--- src/rtl/add.sv ---
`default_nettype none
// ============================================================================
//  Module      : add
//  Description : PC incrementer. Adds the constant INC to `in` through a
//                two-level carry-lookahead adder (4-bit groups plus a group
//                lookahead unit) and registers the sum and carry-out.
//  Revision    : 1.0 - initial release
// ============================================================================
module add #(
    parameter int          WIDTH = 32,   // must be a multiple of 4
    parameter int unsigned INC   = 4     // must be below 2**WIDTH
) (
    input  logic             clk,
    input  logic             rst,        // asynchronous, active low
    input  logic [WIDTH-1:0] in,
    output logic [WIDTH-1:0] out,
    output logic             cout
);

    localparam int NUM_GRP = WIDTH / 4;

    // The second operand is a constant, so the per-bit generate/propagate
    // terms reduce to simple AND/XOR against fixed bits after synthesis.
    localparam logic [WIDTH-1:0] C_INC_VEC = WIDTH'(INC);

    logic [WIDTH-1:0]   w_gen;      // bit generate
    logic [WIDTH-1:0]   w_prop;     // bit propagate (XOR form, reused for sum)
    logic [WIDTH-1:0]   w_carry;    // carry into each bit
    logic [WIDTH-1:0]   w_sum;
    logic [NUM_GRP-1:0] w_grp_gen;
    logic [NUM_GRP-1:0] w_grp_prop;
    logic [NUM_GRP:0]   w_grp_carry; // carry into each group; top entry is cout
    logic               w_term;

    assign w_gen  = in & C_INC_VEC;
    assign w_prop = in ^ C_INC_VEC;

    // First level: each 4-bit group produces its group generate/propagate and,
    // once its group carry-in is known, its internal bit carries in one step.
    for (genvar k = 0; k < NUM_GRP; k++) begin : g_grp
        logic [3:0] g;
        logic [3:0] p;
        logic       ci;

        assign g  = w_gen[4*k +: 4];
        assign p  = w_prop[4*k +: 4];
        assign ci = w_grp_carry[k];

        assign w_grp_prop[k] = &p;
        assign w_grp_gen[k]  = g[3]
                             | (p[3] & g[2])
                             | (p[3] & p[2] & g[1])
                             | (p[3] & p[2] & p[1] & g[0]);

        assign w_carry[4*k]   = ci;
        assign w_carry[4*k+1] = g[0] | (p[0] & ci);
        assign w_carry[4*k+2] = g[1] | (p[1] & g[0]) | (p[1] & p[0] & ci);
        assign w_carry[4*k+3] = g[2] | (p[2] & g[1]) | (p[2] & p[1] & g[0])
                              | (p[2] & p[1] & p[0] & ci);
    end

    // Second level: every group carry is a flat sum of products of the group
    // generate/propagate terms (no ripple between groups). Carry-in is zero.
    always_comb begin
        w_grp_carry = '0;
        w_term      = 1'b0;
        for (int k = 1; k <= NUM_GRP; k++) begin
            for (int j = 0; j < k; j++) begin
                w_term = w_grp_gen[j];
                for (int m = j + 1; m < k; m++) begin
                    w_term = w_term & w_grp_prop[m];
                end
                w_grp_carry[k] = w_grp_carry[k] | w_term;
            end
        end
    end

    assign w_sum = w_prop ^ w_carry;

    // Output register: clears immediately on reset, otherwise captures every edge.
    always_ff @(posedge clk or negedge rst) begin
        if (!rst) begin
            out  <= '0;
            cout <= 1'b0;
        end else begin
            out  <= w_sum;
            cout <= w_grp_carry[NUM_GRP];
        end
    end

endmodule
`default_nettype wire

--- config.mk ---
export PLATFORM = ihp-sg13g2
export DESIGN_NAME = add
export DESIGN_NICKNAME = d
export VERILOG_FILES = /design/src/rtl/add.sv
export SDC_FILE = /design/constraint.sdc
export NUM_CORES = 1
export LEC_CHECK = 0
export ABC_AREA = 1
export BUFFER_PORTS_ARGS = -buffer_cell sg13g2_buf_2
export CAP_MARGIN = 10
export CORE_MARGIN = 24
export CORE_UTILIZATION = 40
export DETAILED_ROUTE_END_ITERATION = 8
export PLACE_DENSITY_LB_ADDON = 0.2
export SETUP_SLACK_MARGIN = 0.4
export SYNTH_ARGS = -nofsm -noshare
export SYNTH_HDL_FRONTEND = slang
export SYNTH_SLANG_ARGS = --single-unit
--- constraint.sdc ---
create_clock -name clk -period 2.7 [get_ports clk]
set_clock_uncertainty 0.15 [all_clocks]
set_input_delay 0.27 -clock clk [delete_from_list [all_inputs] [get_ports clk]]
set_output_delay 0.27 -clock clk [all_outputs]
set_load 0.01 [all_outputs]
* Word level (Yosys, flattened, before mapping) *
Index checks and enable logic that the tools add are counted.

storage, ports and cells
  register bits after elaboration = 33
  bits of input ports = 34
  output and inout bits = 33
  logic and storage cells = 61

cells by class
  bitwise gates (word level) = 52
  reduce and logical (&&, ||, !) cells = 7

operators with widths
  kind                 count
  bitwise AND 1 bit    50
  XOR 32 bit           1
  AND reduction 4 bit  7
  inverter 1 bit       1

* Depth between registers and ports, before layout *
Gate-level depths: netlist of the first run.

  word-level depth = 9
  gate-level depth with buffers = 15
  depth with buffers taken out = 15

* Worst setup path before layout of the first run *
Ideal clock, no wire load.

  path kind = input to register
  from = input in[2]
  to = register out[31]
  setup time = 119 ps
  arrival = 2422 ps
  required time = 2431 ps
  setup slack = 9 ps
  stages on the path = 14
  path buffers = 0
  cell sequence = nand2_2 -> nor3_2 -> nand4_1 -> nor3_2 -> nand4_1 -> nor3_2 -> nand4_1 -> nor3_2 -> nand4_1 -> nor3_2 -> nand3_1 -> nor3_2 -> nand3_1 -> nand2_1

between the ends
  longest elaborated chain between the ends = 9

ends and longest elaborated chain
  what                             line  source
  start, declared                  15    input logic [WIDTH-1:0] in,
  bitwise AND 1 bit                51    | (p[3] & g[2])
  bitwise AND 1 bit (6 in series)  71    w_term = w_term & w_grp_prop[m];
  bitwise AND 1 bit                59    | (p[2] & p[1] & p[0] & ci);
  XOR 32 bit                       78    assign w_sum = w_prop ^ w_carry;
  via w_sum[31]                    29    logic [WIDTH-1:0] w_sum;
  end signal, assigned             86    out <= w_sum;
  end, declared                    16    output logic [WIDTH-1:0] out,

The timed path passes the listed nets, and every way through them passes these cells.

* Worst setup path in the final report of the first run *
Ends and elaborated chain as after synthesis.

==> reports/summary.txt, run 1 <==
Worst path required time: 2.65 ns
CTS max path bufs: 2
Internal power: 843 uW
CTS tree: built
Starting DRC count in detailed routing: 59
Maxcap violations: 0
Core area: 0.00552 mm2
Syn Nets: 142
Nets: 242
CP peak stage delay: 0.18 ns
RSZ-0062 raised after global routing: yes
P_leak: 153 nW
Share of cells above drive strength 1: 39.9%
Final setup fails: 0
Port-buffer cells: 66
First-pass GRT wire length: 7.88 mm
Max-slew headroom: 90.5%
Area delta synth->final: 43.6%
Final min period: 2.22 ns
Synth Cell Area: 0.00238 mm2
Number of diodes: 0
Largest net degree at the start of global routing: 9
Pins over their fanout limit: 0
Worst hold path type: primary input to register
Residual DRC: 0
Most frequent cells in the layout: 63 x buf_2, 33 x dfrbpq_1, 20 x inv_1
Mean post-synth cell area: 22.1 um2
CP Cell Sequence: buf_16 > nand2_2 > nor3_2 > nand4_1 > nor3_2 > nand4_1 > nor3_2 > nand4_1 > nor3_2 > nand4_1 > nor3_2 > nand3_1 > buf_4 > nor3_2 > nand3_1 > nand2_1
GRT overflow: 0
Peak Freq: 0.450 GHz
Initial antenna violation count: 0
Setup crit end kind: register
CP Class: primary input to register
First-pass DRT Iterations: 4
Sequential power share: 67.4%
Sequential share of the synthesized area: 67.8%
Routed WL: 5.37 mm
Ratio of final minimum period to clock period: 82.3%
Clock share of power: 24.4%
Gate power share: 8.2%
Placed cell count: 183
Worst vdd ir: 6810 uV
Net Switching: 158 uW
Vias in the first global route: 1115
Rows: 19
Dpl hpwl: 4.26 mm
Worst path arrival time: 2.17 ns
Crit path top cell by count: nor3_2
Full die area: 0.0157 mm2
Clk root buf: buf_4
Most common cell after layout, fill and taps aside: buf_2
Final Hold Viols: 0
Vias: 1036
Initial Utilization: 43.2%
Number of synthesized register bits: 33
Setup WS pre-CTS: 0.00585 ns
TNS Setup: 0 ns
Yosys cell types: 14
Total CTS buffers: 9
Die width: 125 um
Critical-path top delay cell: nand4_1
Yosys Warn Count: 1
GP Congestion: 0.563
Cells after Synth: 108
Routed Antenna Nets: 0
Ports: 67
Switching share of total power: 15.8%
Tot Pwr: 1.00 mW
GRT Util Overall: 4.84%
Clock sinks: 33
Tap cells: 0
Routed wire per std cell: 25.2 um
Post-route insts no fill: 213
Crit start category: primary input
Die H: 125 um
Clock-pin slew on the worst setup and hold paths: 0.04 ns
Worst Tran Pin Value: 0.238 ns
Worst-path fanout max: 4
Final worst setup slack: 0.478 ns
# H-tree levels: 3
Routed vias/inst: 4.86
Power Density: 292 mW/mm2
Max-slew violations: 0
Status: finished, final reports clean
[state kept, by name (all words and copies together), names as in the netlist]
register  cells
out          32
cout          1
[worst paths after layout]
path                       endpoint  start  slack, ns  depth (start not counted)
max                         out[31]  in[2]       0.48                         16
min                          out[3]  in[2]       0.04                          2
max in group asynchronous    out[9]    rst       1.70                          3
min in group asynchronous   out[28]    rst       0.13                          1
[critical path: cells and delay by family]
family	cells	cell delay [ns]
and+or+nand+nor	14	1.73
buffers and inverters	2	0.15
[cell families after synthesis]
family / Yosys count / share of synthesized area, %
flops: 33 / 67.8
xor+xnor: 17 / 10.4
compound gates: 10 / 3.81
simple gates: 34 / 14.8
buf+inv: 14 / 3.20
[power groups by stage]
| stage | clock network [mW] | logic, mW | registers [mW] |
|---|---|---|---|
| 2_1_floorplan | 0 | 0.0152 | 0.687 |
| 3_3_place_gp | 0 | 0.0734 | 0.680 |
| 3_5_place_dp | 0 | 0.0744 | 0.681 |
| 4_1_cts | 0.253 | 0.0761 | 0.675 |
| 5_1_grt | 0.275 | 0.0902 | 0.676 |
| 6_report | 0.244 | 0.0819 | 0.675 |
[area by class of cell]
cell class / count / area, um2
clock buffer: 9 / 131
clock inverter: 7 / 38.1
fill: 292 / 2090
inverter: 14 / 81.6
multi-input combinational: 61 / 691
sequential: 33 / 1620
timing repair buffer: 89 / 865
[synth_stat cells]
| library cell | n | area, um2 |
|---|---|---|
| nor2b_1 | 10 | 90.7 |
| a21oi_1 | 5 | 45.4 |
| nand3_1 | 7 | 63.5 |
| nand2_2 | 1 | 10.9 |
| nor2_2 | 1 | 10.9 |
| o21ai_1 | 5 | 45.4 |
| nor2_1 | 3 | 21.8 |
| xnor2_1 | 10 | 145 |
| nor3_2 | 6 | 98.0 |
| nand2_1 | 2 | 14.5 |
| nand4_1 | 4 | 43.5 |
| xor2_1 | 7 | 102 |
| inv_1 | 14 | 76.2 |
| dfrbpq_1 | 33 | 1620 |
[through the flow]
step,instance area (um2),util [%],hold WS (ns)
5_1_grt,3420,62.1,0.0199
6_report,3420,62.1,0.0433
3_5_place_dp,3050,55.3,0.213
2_1_floorplan,2380,-,0.152
4_1_cts,3290,59.6,0.0303
3_3_place_gp,3050,55.3,0.213
[routing by layer]
layer   wire, um  GRT usage [%]
Metal2      3070           12.6
Metal3      2270           7.40
Metal4        28              0
Metal5         0              0
[timing repair]
| item | 4_1_cts | 5_1_grt |
|---|---|---|
| resized for setup | 0 | 6 |
| cloned | 0 | 0 |
| hold buffers | 2 | 1 |
| setup buffers | 4 | 7 |
| endpoints found under the hold margin | 2 | 1 |
| pin swaps | 3 | 6 |
| setup endpoints to repair | 4 | 6 |
No activity file was read; power rests on OpenSTA's default activity.
==> run 2: changes to the inputs <==
==> constraint.sdc (replaced) <==
create_clock -name clk -period 2.05 [get_ports clk]
set_clock_uncertainty 0.15 [all_clocks]
set_input_delay 0.205 -clock clk [delete_from_list [all_inputs] [get_ports clk]]
set_output_delay 0.205 -clock clk [all_outputs]
set_load 0.01 [all_outputs]
==> reports/summary.txt, run 2 (same netlist as run 1, synthesis figures left out) <==
RSZ-0062 raised after global routing: yes (unchanged)
Worst vdd ir: 2710 uV (was 6810 uV)
Worst Tran Pin Value: 0.230 ns (was 0.238 ns)
Final Hold Viols: 0 (unchanged)
Die width: 125 um (unchanged)
CP peak stage delay: 0.19 ns (was 0.18 ns)
Tot Pwr: 1.34 mW (was 1.00 mW)
Reg area: 0.00162 mm2 (unchanged)
Clock-pin slew on the worst setup and hold paths: 0.04 ns (about the same)
Share of cells above drive strength 1: 36.9% (was 39.9%)
Residual DRC: 0 (unchanged)
First-pass GRT wire length: 9.20 mm (was 7.88 mm)
Power Density: 345 mW/mm2 (was 292 mW/mm2)
Most frequent cells in the layout: 67 x buf_2, 37 x buf_1, 33 x dfrbpq_1 (was 63 x buf_2, 33 x dfrbpq_1, 20 x inv_1)
Final worst setup slack: -0.0396 ns (was 0.478 ns)
Ratio of final minimum period to clock period: 102%
Area delta synth->final: 63.2% (was 43.6%)
Top reg by flops: out (unchanged)
Initial Utilization: 43.2% (unchanged)
Setup crit end kind: register (unchanged)
Full die area: 0.0157 mm2 (unchanged)
Launch point of the worst path: in[5] (was in[2])
First-pass DRT Iterations: 4 (unchanged)
Setup WS pre-CTS: -0.192 ns (was 0.00585 ns)
Worst path arrival time: 2.03 ns (was 2.17 ns)
Worst path required time: 1.99 ns (was 2.65 ns)
Multi-input combinational cell area: 697 um2 (was 691 um2)
CTS max path bufs: 2 (unchanged)
Clk root buf: buf_4 (unchanged)
Crit path top cell by count: buf_1 (was nor3_2)
Post-placement cell area: 0.00314 mm2 (was 0.00305 mm2)
Final min period: 2.09 ns
Failing checks: setup timing
CTS tree: built (unchanged)
Tap cells: 0 (unchanged)
Pins over their fanout limit: 0 (unchanged)
Number of diodes: 0 (unchanged)
Port-buffer cells: 66 (unchanged)
Fin area: 0.00389 mm2 (was 0.00342 mm2)
Rows: 19 (unchanged)
TNS Setup: -0.0445 ns (was 0 ns)
Clock sinks: 33 (unchanged)
P_leak: 137 nW (was 153 nW)
Routed vias/inst: 4.73 (was 4.86)
Final setup fails: 3 (was 0)
Most common cell after layout, fill and taps aside: buf_2 (unchanged)
Routed WL: 6.11 mm (was 5.37 mm)
Largest net degree at the start of global routing: 9 (unchanged)
GRT overflow: 0 (unchanged)
GRT Util Overall: 5.64% (was 4.84%)
Ports: 67 (unchanged)
Starting DRC count in detailed routing: 125 (was 59)
Max-slew headroom: 90.8% (was 90.5%)
Max reg flops: 32 (unchanged)
Fillcell total: 245 (was 292)
Routed Antenna Nets: 0 (unchanged)
Crit start category: primary input (unchanged)
Max-slew violations: 0 (unchanged)
Routed wire per std cell: 24.2 um (was 25.2 um)
Largest regs: out x32, cout x1 (unchanged)
Core area: 0.00552 mm2 (unchanged)
Vias: 1191 (was 1036)
Maxcap violations: 0 (unchanged)
Total CTS buffers: 9 (unchanged)
Critical-path top delay cell: nand4_1 (unchanged)
# H-tree levels: 3 (unchanged)
Die H: 125 um (unchanged)
CP Capture Point: out[15] (was out[31])
Worst hold path type: primary input to register (unchanged)
Dpl hpwl: 4.49 mm (was 4.26 mm)
Status: finished, violations left (was finished, final reports clean)
Worst-path fanout max: 2 (was 4)
Nets: 281 (was 242)
Peak Freq: 0.479 GHz
CP Class: primary input to register (unchanged)
GP Congestion: 0.564 (was 0.563)
CP Cell Sequence: buf_2 > inv_4 > nor3_2 > nand4_1 > nor3_2 > nand4_1 > buf_1 > buf_1 > buf_1 > buf_1 > buf_1 > buf_1 > buf_1 > buf_1 > buf_1 > buf_1 > buf_1 > buf_1 > buf_1 > buf_2 > o21ai_1 > nor2b_1 (was buf_16 > nand2_2 > nor3_2 > nand4_1 > nor3_2 > nand4_1 > nor3_2 > nand4_1 > nor3_2 > nand4_1 > nor3_2 > nand3_1 > buf_4 > nor3_2 > nand3_1 > nand2_1)
Vias in the first global route: 1230 (was 1115)
Initial antenna violation count: 0 (unchanged)
## run 2: cell count changes in the layout (fill, tap and decap cells not counted), sizes merged
cell	previous run	this run
buf	95	119
dlygate4sd3	3	18
## run 2: worst min-delay path by stage
stage                      start      end  depth (start not counted)
after floorplan            in[0]   out[0]                          0
final                     in[22]  out[22]                          3
after detailed placement   in[1]   out[1]                          1
after CTS                 in[21]  out[21]                          2
after global routing      in[17]  out[17]                          3
after global placement     in[1]   out[1]                          1
## run 2: through the flow
| stage | cells | utilization [%] | hold slack [ns] |
|---|---|---|---|
| finish | 252 | 70.5 | 0.0188 |
| global route | 252 | 70.5 | 0.00590 |
| CTS | 246 | 68.6 | 0.000273 |
| detailed placement | 195 | 56.9 | 0.147 |
| global placement | 195 | 56.9 | 0.149 |
| floorplan | 108 | - | 0.0872 |
## run 2: layout make-up
type,instances,share of cell area (%)
inverter,14,2.15
sequential,33,41.6
multi-input combinational,61,17.9
timing repair buffer,128,34.0
clock buffer,9,3.36
clock inverter,7,0.979
## run 2: per-layer routing
metal   wire length [um]  up-vias  global-route usage [%]
Metal1                 -      665                       -
Metal2              3680      514                    16.0
Metal3              2360       12                    7.58
Metal4                73        0                       0
Metal5                 0        -                       0
## run 2: repair_timing
action | CTS | global route
resized for setup | 8 | 7
hold buffers | 16 | 2
endpoints found under the setup margin | 9 | 14
setup buffers | 19 | 4
pin swaps | 2 | 4
endpoints found under the hold margin | 17 | 2
## run 2: critical path, delay by kind of cell
family                 cells  cell delay (ns)
AND/OR/NAND/NOR            5             0.66
AO/OA/AOI/OAI              1             0.08
buffers and inverters     16             1.11
## run 2: power breakdown
part | internal [mW] | switching (mW) | total [mW]
Combinational | 0.0731 | 0.0562 | 0.129
Sequential | 0.884 | 0.00552 | 0.889
Clock | 0.171 | 0.152 | 0.323
Total | 1.13 | 0.214 | 1.34
==> run 3: changes to the inputs <==
--- a/config.mk
+++ b/config.mk
@@ -8,10 +8,11 @@
 export ABC_AREA = 1
 export BUFFER_PORTS_ARGS = -buffer_cell sg13g2_buf_2
 export CAP_MARGIN = 10
+export CORE_ASPECT_RATIO = 0.9
 export CORE_MARGIN = 24
 export CORE_UTILIZATION = 40
 export DETAILED_ROUTE_END_ITERATION = 8
-export PLACE_DENSITY_LB_ADDON = 0.2
+export PLACE_DENSITY = 0.8
 export SETUP_SLACK_MARGIN = 0.4
 export SYNTH_ARGS = -nofsm -noshare
 export SYNTH_HDL_FRONTEND = slang
==> reports/summary.txt, run 3 (same netlist as run 1, synthesis figures left out) <==
Status: finished, violations left (unchanged)
Failing checks: setup timing (unchanged)
Worst vdd ir: 1890 uV (was 2710 uV)
Area delta synth->final: 69.8% (was 63.2%)
GP Congestion: 0.537 (was 0.564)
Worst Tran Pin Value: 0.237 ns (was 0.230 ns)
Residual DRC: 0 (unchanged)
Most frequent cells in the layout: 73 x buf_2, 54 x buf_1, 33 x dfrbpq_1 (was 67 x buf_2, 37 x buf_1, 33 x dfrbpq_1)
Routed vias/inst: 5.02 (was 4.73)
Power Density: 336 mW/mm2 (was 345 mW/mm2)
Worst hold path type: primary input to register (unchanged)
Die width: 129 um (was 125 um)
Full die area: 0.0157 mm2 (about the same)
Max-slew headroom: 90.5% (was 90.8%)
Nets: 302 (was 281)
CTS max path bufs: 2 (unchanged)
Total CTS buffers: 9 (unchanged)
Post-placement cell area: 0.00313 mm2 (was 0.00314 mm2)
Routed Antenna Nets: 0 (unchanged)
Top reg by flops: out (unchanged)
Rows: 18 (was 19)
Crit start category: primary input (unchanged)
P_leak: 132 nW (was 137 nW)
Most common cell after layout, fill and taps aside: buf_2 (unchanged)
Wl on Metal2: 4.06 mm (was 3.68 mm)
Worst path arrival time: 2.34 ns (was 2.03 ns)
Routed wire per std cell: 25.6 um (was 24.2 um)
Vias: 1370 (was 1191)
Clock-pin slew on the worst setup and hold paths: 0.04 ns (about the same)
Largest net degree at the start of global routing: 9 (unchanged)
Hold path cells: 3 (unchanged)
Worst path required time: 1.99 ns (about the same)
Post-route insts no fill: 273 (was 252)
Tot Pwr: 1.36 mW (was 1.34 mW)
Metal4 WL: 320 um (was 73 um)
Max-slew violations: 0 (unchanged)
Ports: 67 (unchanged)
Setup crit end kind: register (unchanged)
Routed WL: 6.98 mm (was 6.11 mm)
Critical-path top delay cell: xnor2_1 (was nand4_1)
Min-Delay Endpoint: out[31] (was out[22])
Initial Utilization: 43.2% (about the same)
Largest regs: out x32, cout x1 (unchanged)
HP Start: in[31] (was in[22])
Final setup fails: 14 (was 3)
Max reg flops: 32 (unchanged)
Final Hold Viols: 0 (unchanged)
Final min period: 2.40 ns (was 2.09 ns)
Crit path max-delay family: buffers and inverters (unchanged)
Die H: 121 um (was 125 um)
Clk root buf: buf_4 (unchanged)
Number of diodes: 0 (unchanged)
Bufs and invs on worst path: 23 (was 16)
Worst-path fanout max: 4 (was 2)
CP Class: primary input to register (unchanged)
Final worst setup slack: -0.351 ns (was -0.0396 ns)
Share of cells above drive strength 1: 35.9% (was 36.9%)
Initial antenna violation count: 0 (unchanged)
GRT overflow: 0 (unchanged)
Vias in the first global route: 1347 (was 1230)
Clock sinks: 33 (unchanged)
Metal3 Wirelength: 2.58 mm (was 2.36 mm)
Crit path top cell by count: buf_1 (unchanged)
CP peak stage delay: 0.15 ns (was 0.19 ns)
First-pass DRT Iterations: 4 (unchanged)
Starting DRC count in detailed routing: 48 (was 125)
Maxcap violations: 0 (unchanged)
# H-tree levels: 3 (unchanged)
GRT Util Overall: 6.06% (was 5.64%)
Core area: 0.00552 mm2 (about the same)
RSZ-0062 raised after global routing: yes (unchanged)
Ratio of final minimum period to clock period: 117% (was 102%)
Fin area: 0.00405 mm2 (was 0.00389 mm2)
TNS Setup: -2.56 ns (was -0.0445 ns)
Tap cells: 0 (unchanged)
Dpl hpwl: 4.49 mm (about the same)
First-pass GRT wire length: 9.68 mm (was 9.20 mm)
Placed cell count: 193 (was 195)
Pins over their fanout limit: 0 (unchanged)
CTS tree: built (unchanged)
Port-buffer cells: 66 (unchanged)
Peak Freq: 0.417 GHz (was 0.479 GHz)
-- run 3: per-stage QoR --
step | hold WS, ns | util, % | worst slack, ns
after floorplan | 0.0872 | - | -0.576
after global placement | 0.148 | 56.7 | -0.0851
after detailed placement | 0.148 | 56.7 | -0.224
after CTS | 0.000340 | 70.5 | 0.0188
after global routing | 0.00219 | 73.3 | -0.397
final | 0.0124 | 73.3 | -0.351
-- run 3: cell type report --
| type | instances | area [um2] |
|---|---|---|
| repair buffers | 149 | 1480 |
| fillers | 219 | 1470 |
| clock buffers | 9 | 131 |
| multi-input cells | 61 | 700 |
| flip-flops and latches | 33 | 1620 |
| inverters | 14 | 78.0 |
| clock inverters | 7 | 38.1 |
-- run 3: metal layers --
| metal | share of wire [%] | up-vias | global-route usage, % |
|---|---|---|---|
| Metal1 | - | 700 | - |
| Metal2 | 58 | 621 | 16.5 |
| Metal3 | 37 | 45 | 7.98 |
| Metal4 | 4.6 | 4 | 0.844 |
| Metal5 | 0.30 | - | 0 |
-- run 3: how the worst max path moves through the flow --
stage / slack (ns) / depth (start not counted) / startpoint / endpoint
floorplan: -0.58 / 14 / in[2] / out[31]
global placement: -0.09 / 16 / in[2] / out[31]
detailed placement: -0.22 / 16 / in[2] / out[31]
CTS: 0.02 / 16 / in[3] / out[31]
global route: -0.40 / 27 / in[3] / out[8]
finish: -0.35 / 27 / in[3] / out[8]
-- run 3: tightest hold or removal path, cell delays in order --
cell and delay, ns:
buf_2 0.06, nand2_1 0.04, nand2_1 0.04
-- run 3: timing repair --
item                                   CTS  global route
gates resized for setup                  6            13
setup buffers                           42             5
hold buffers                            14             3
setup endpoints to repair               11            19
pin swaps                                4             7
endpoints found under the hold margin   14             3
-- run 3: report_power, final --
part           switching, mW  internal (mW)
Clock                  0.163          0.171
Combinational         0.0605         0.0757
Sequential           0.00572          0.883
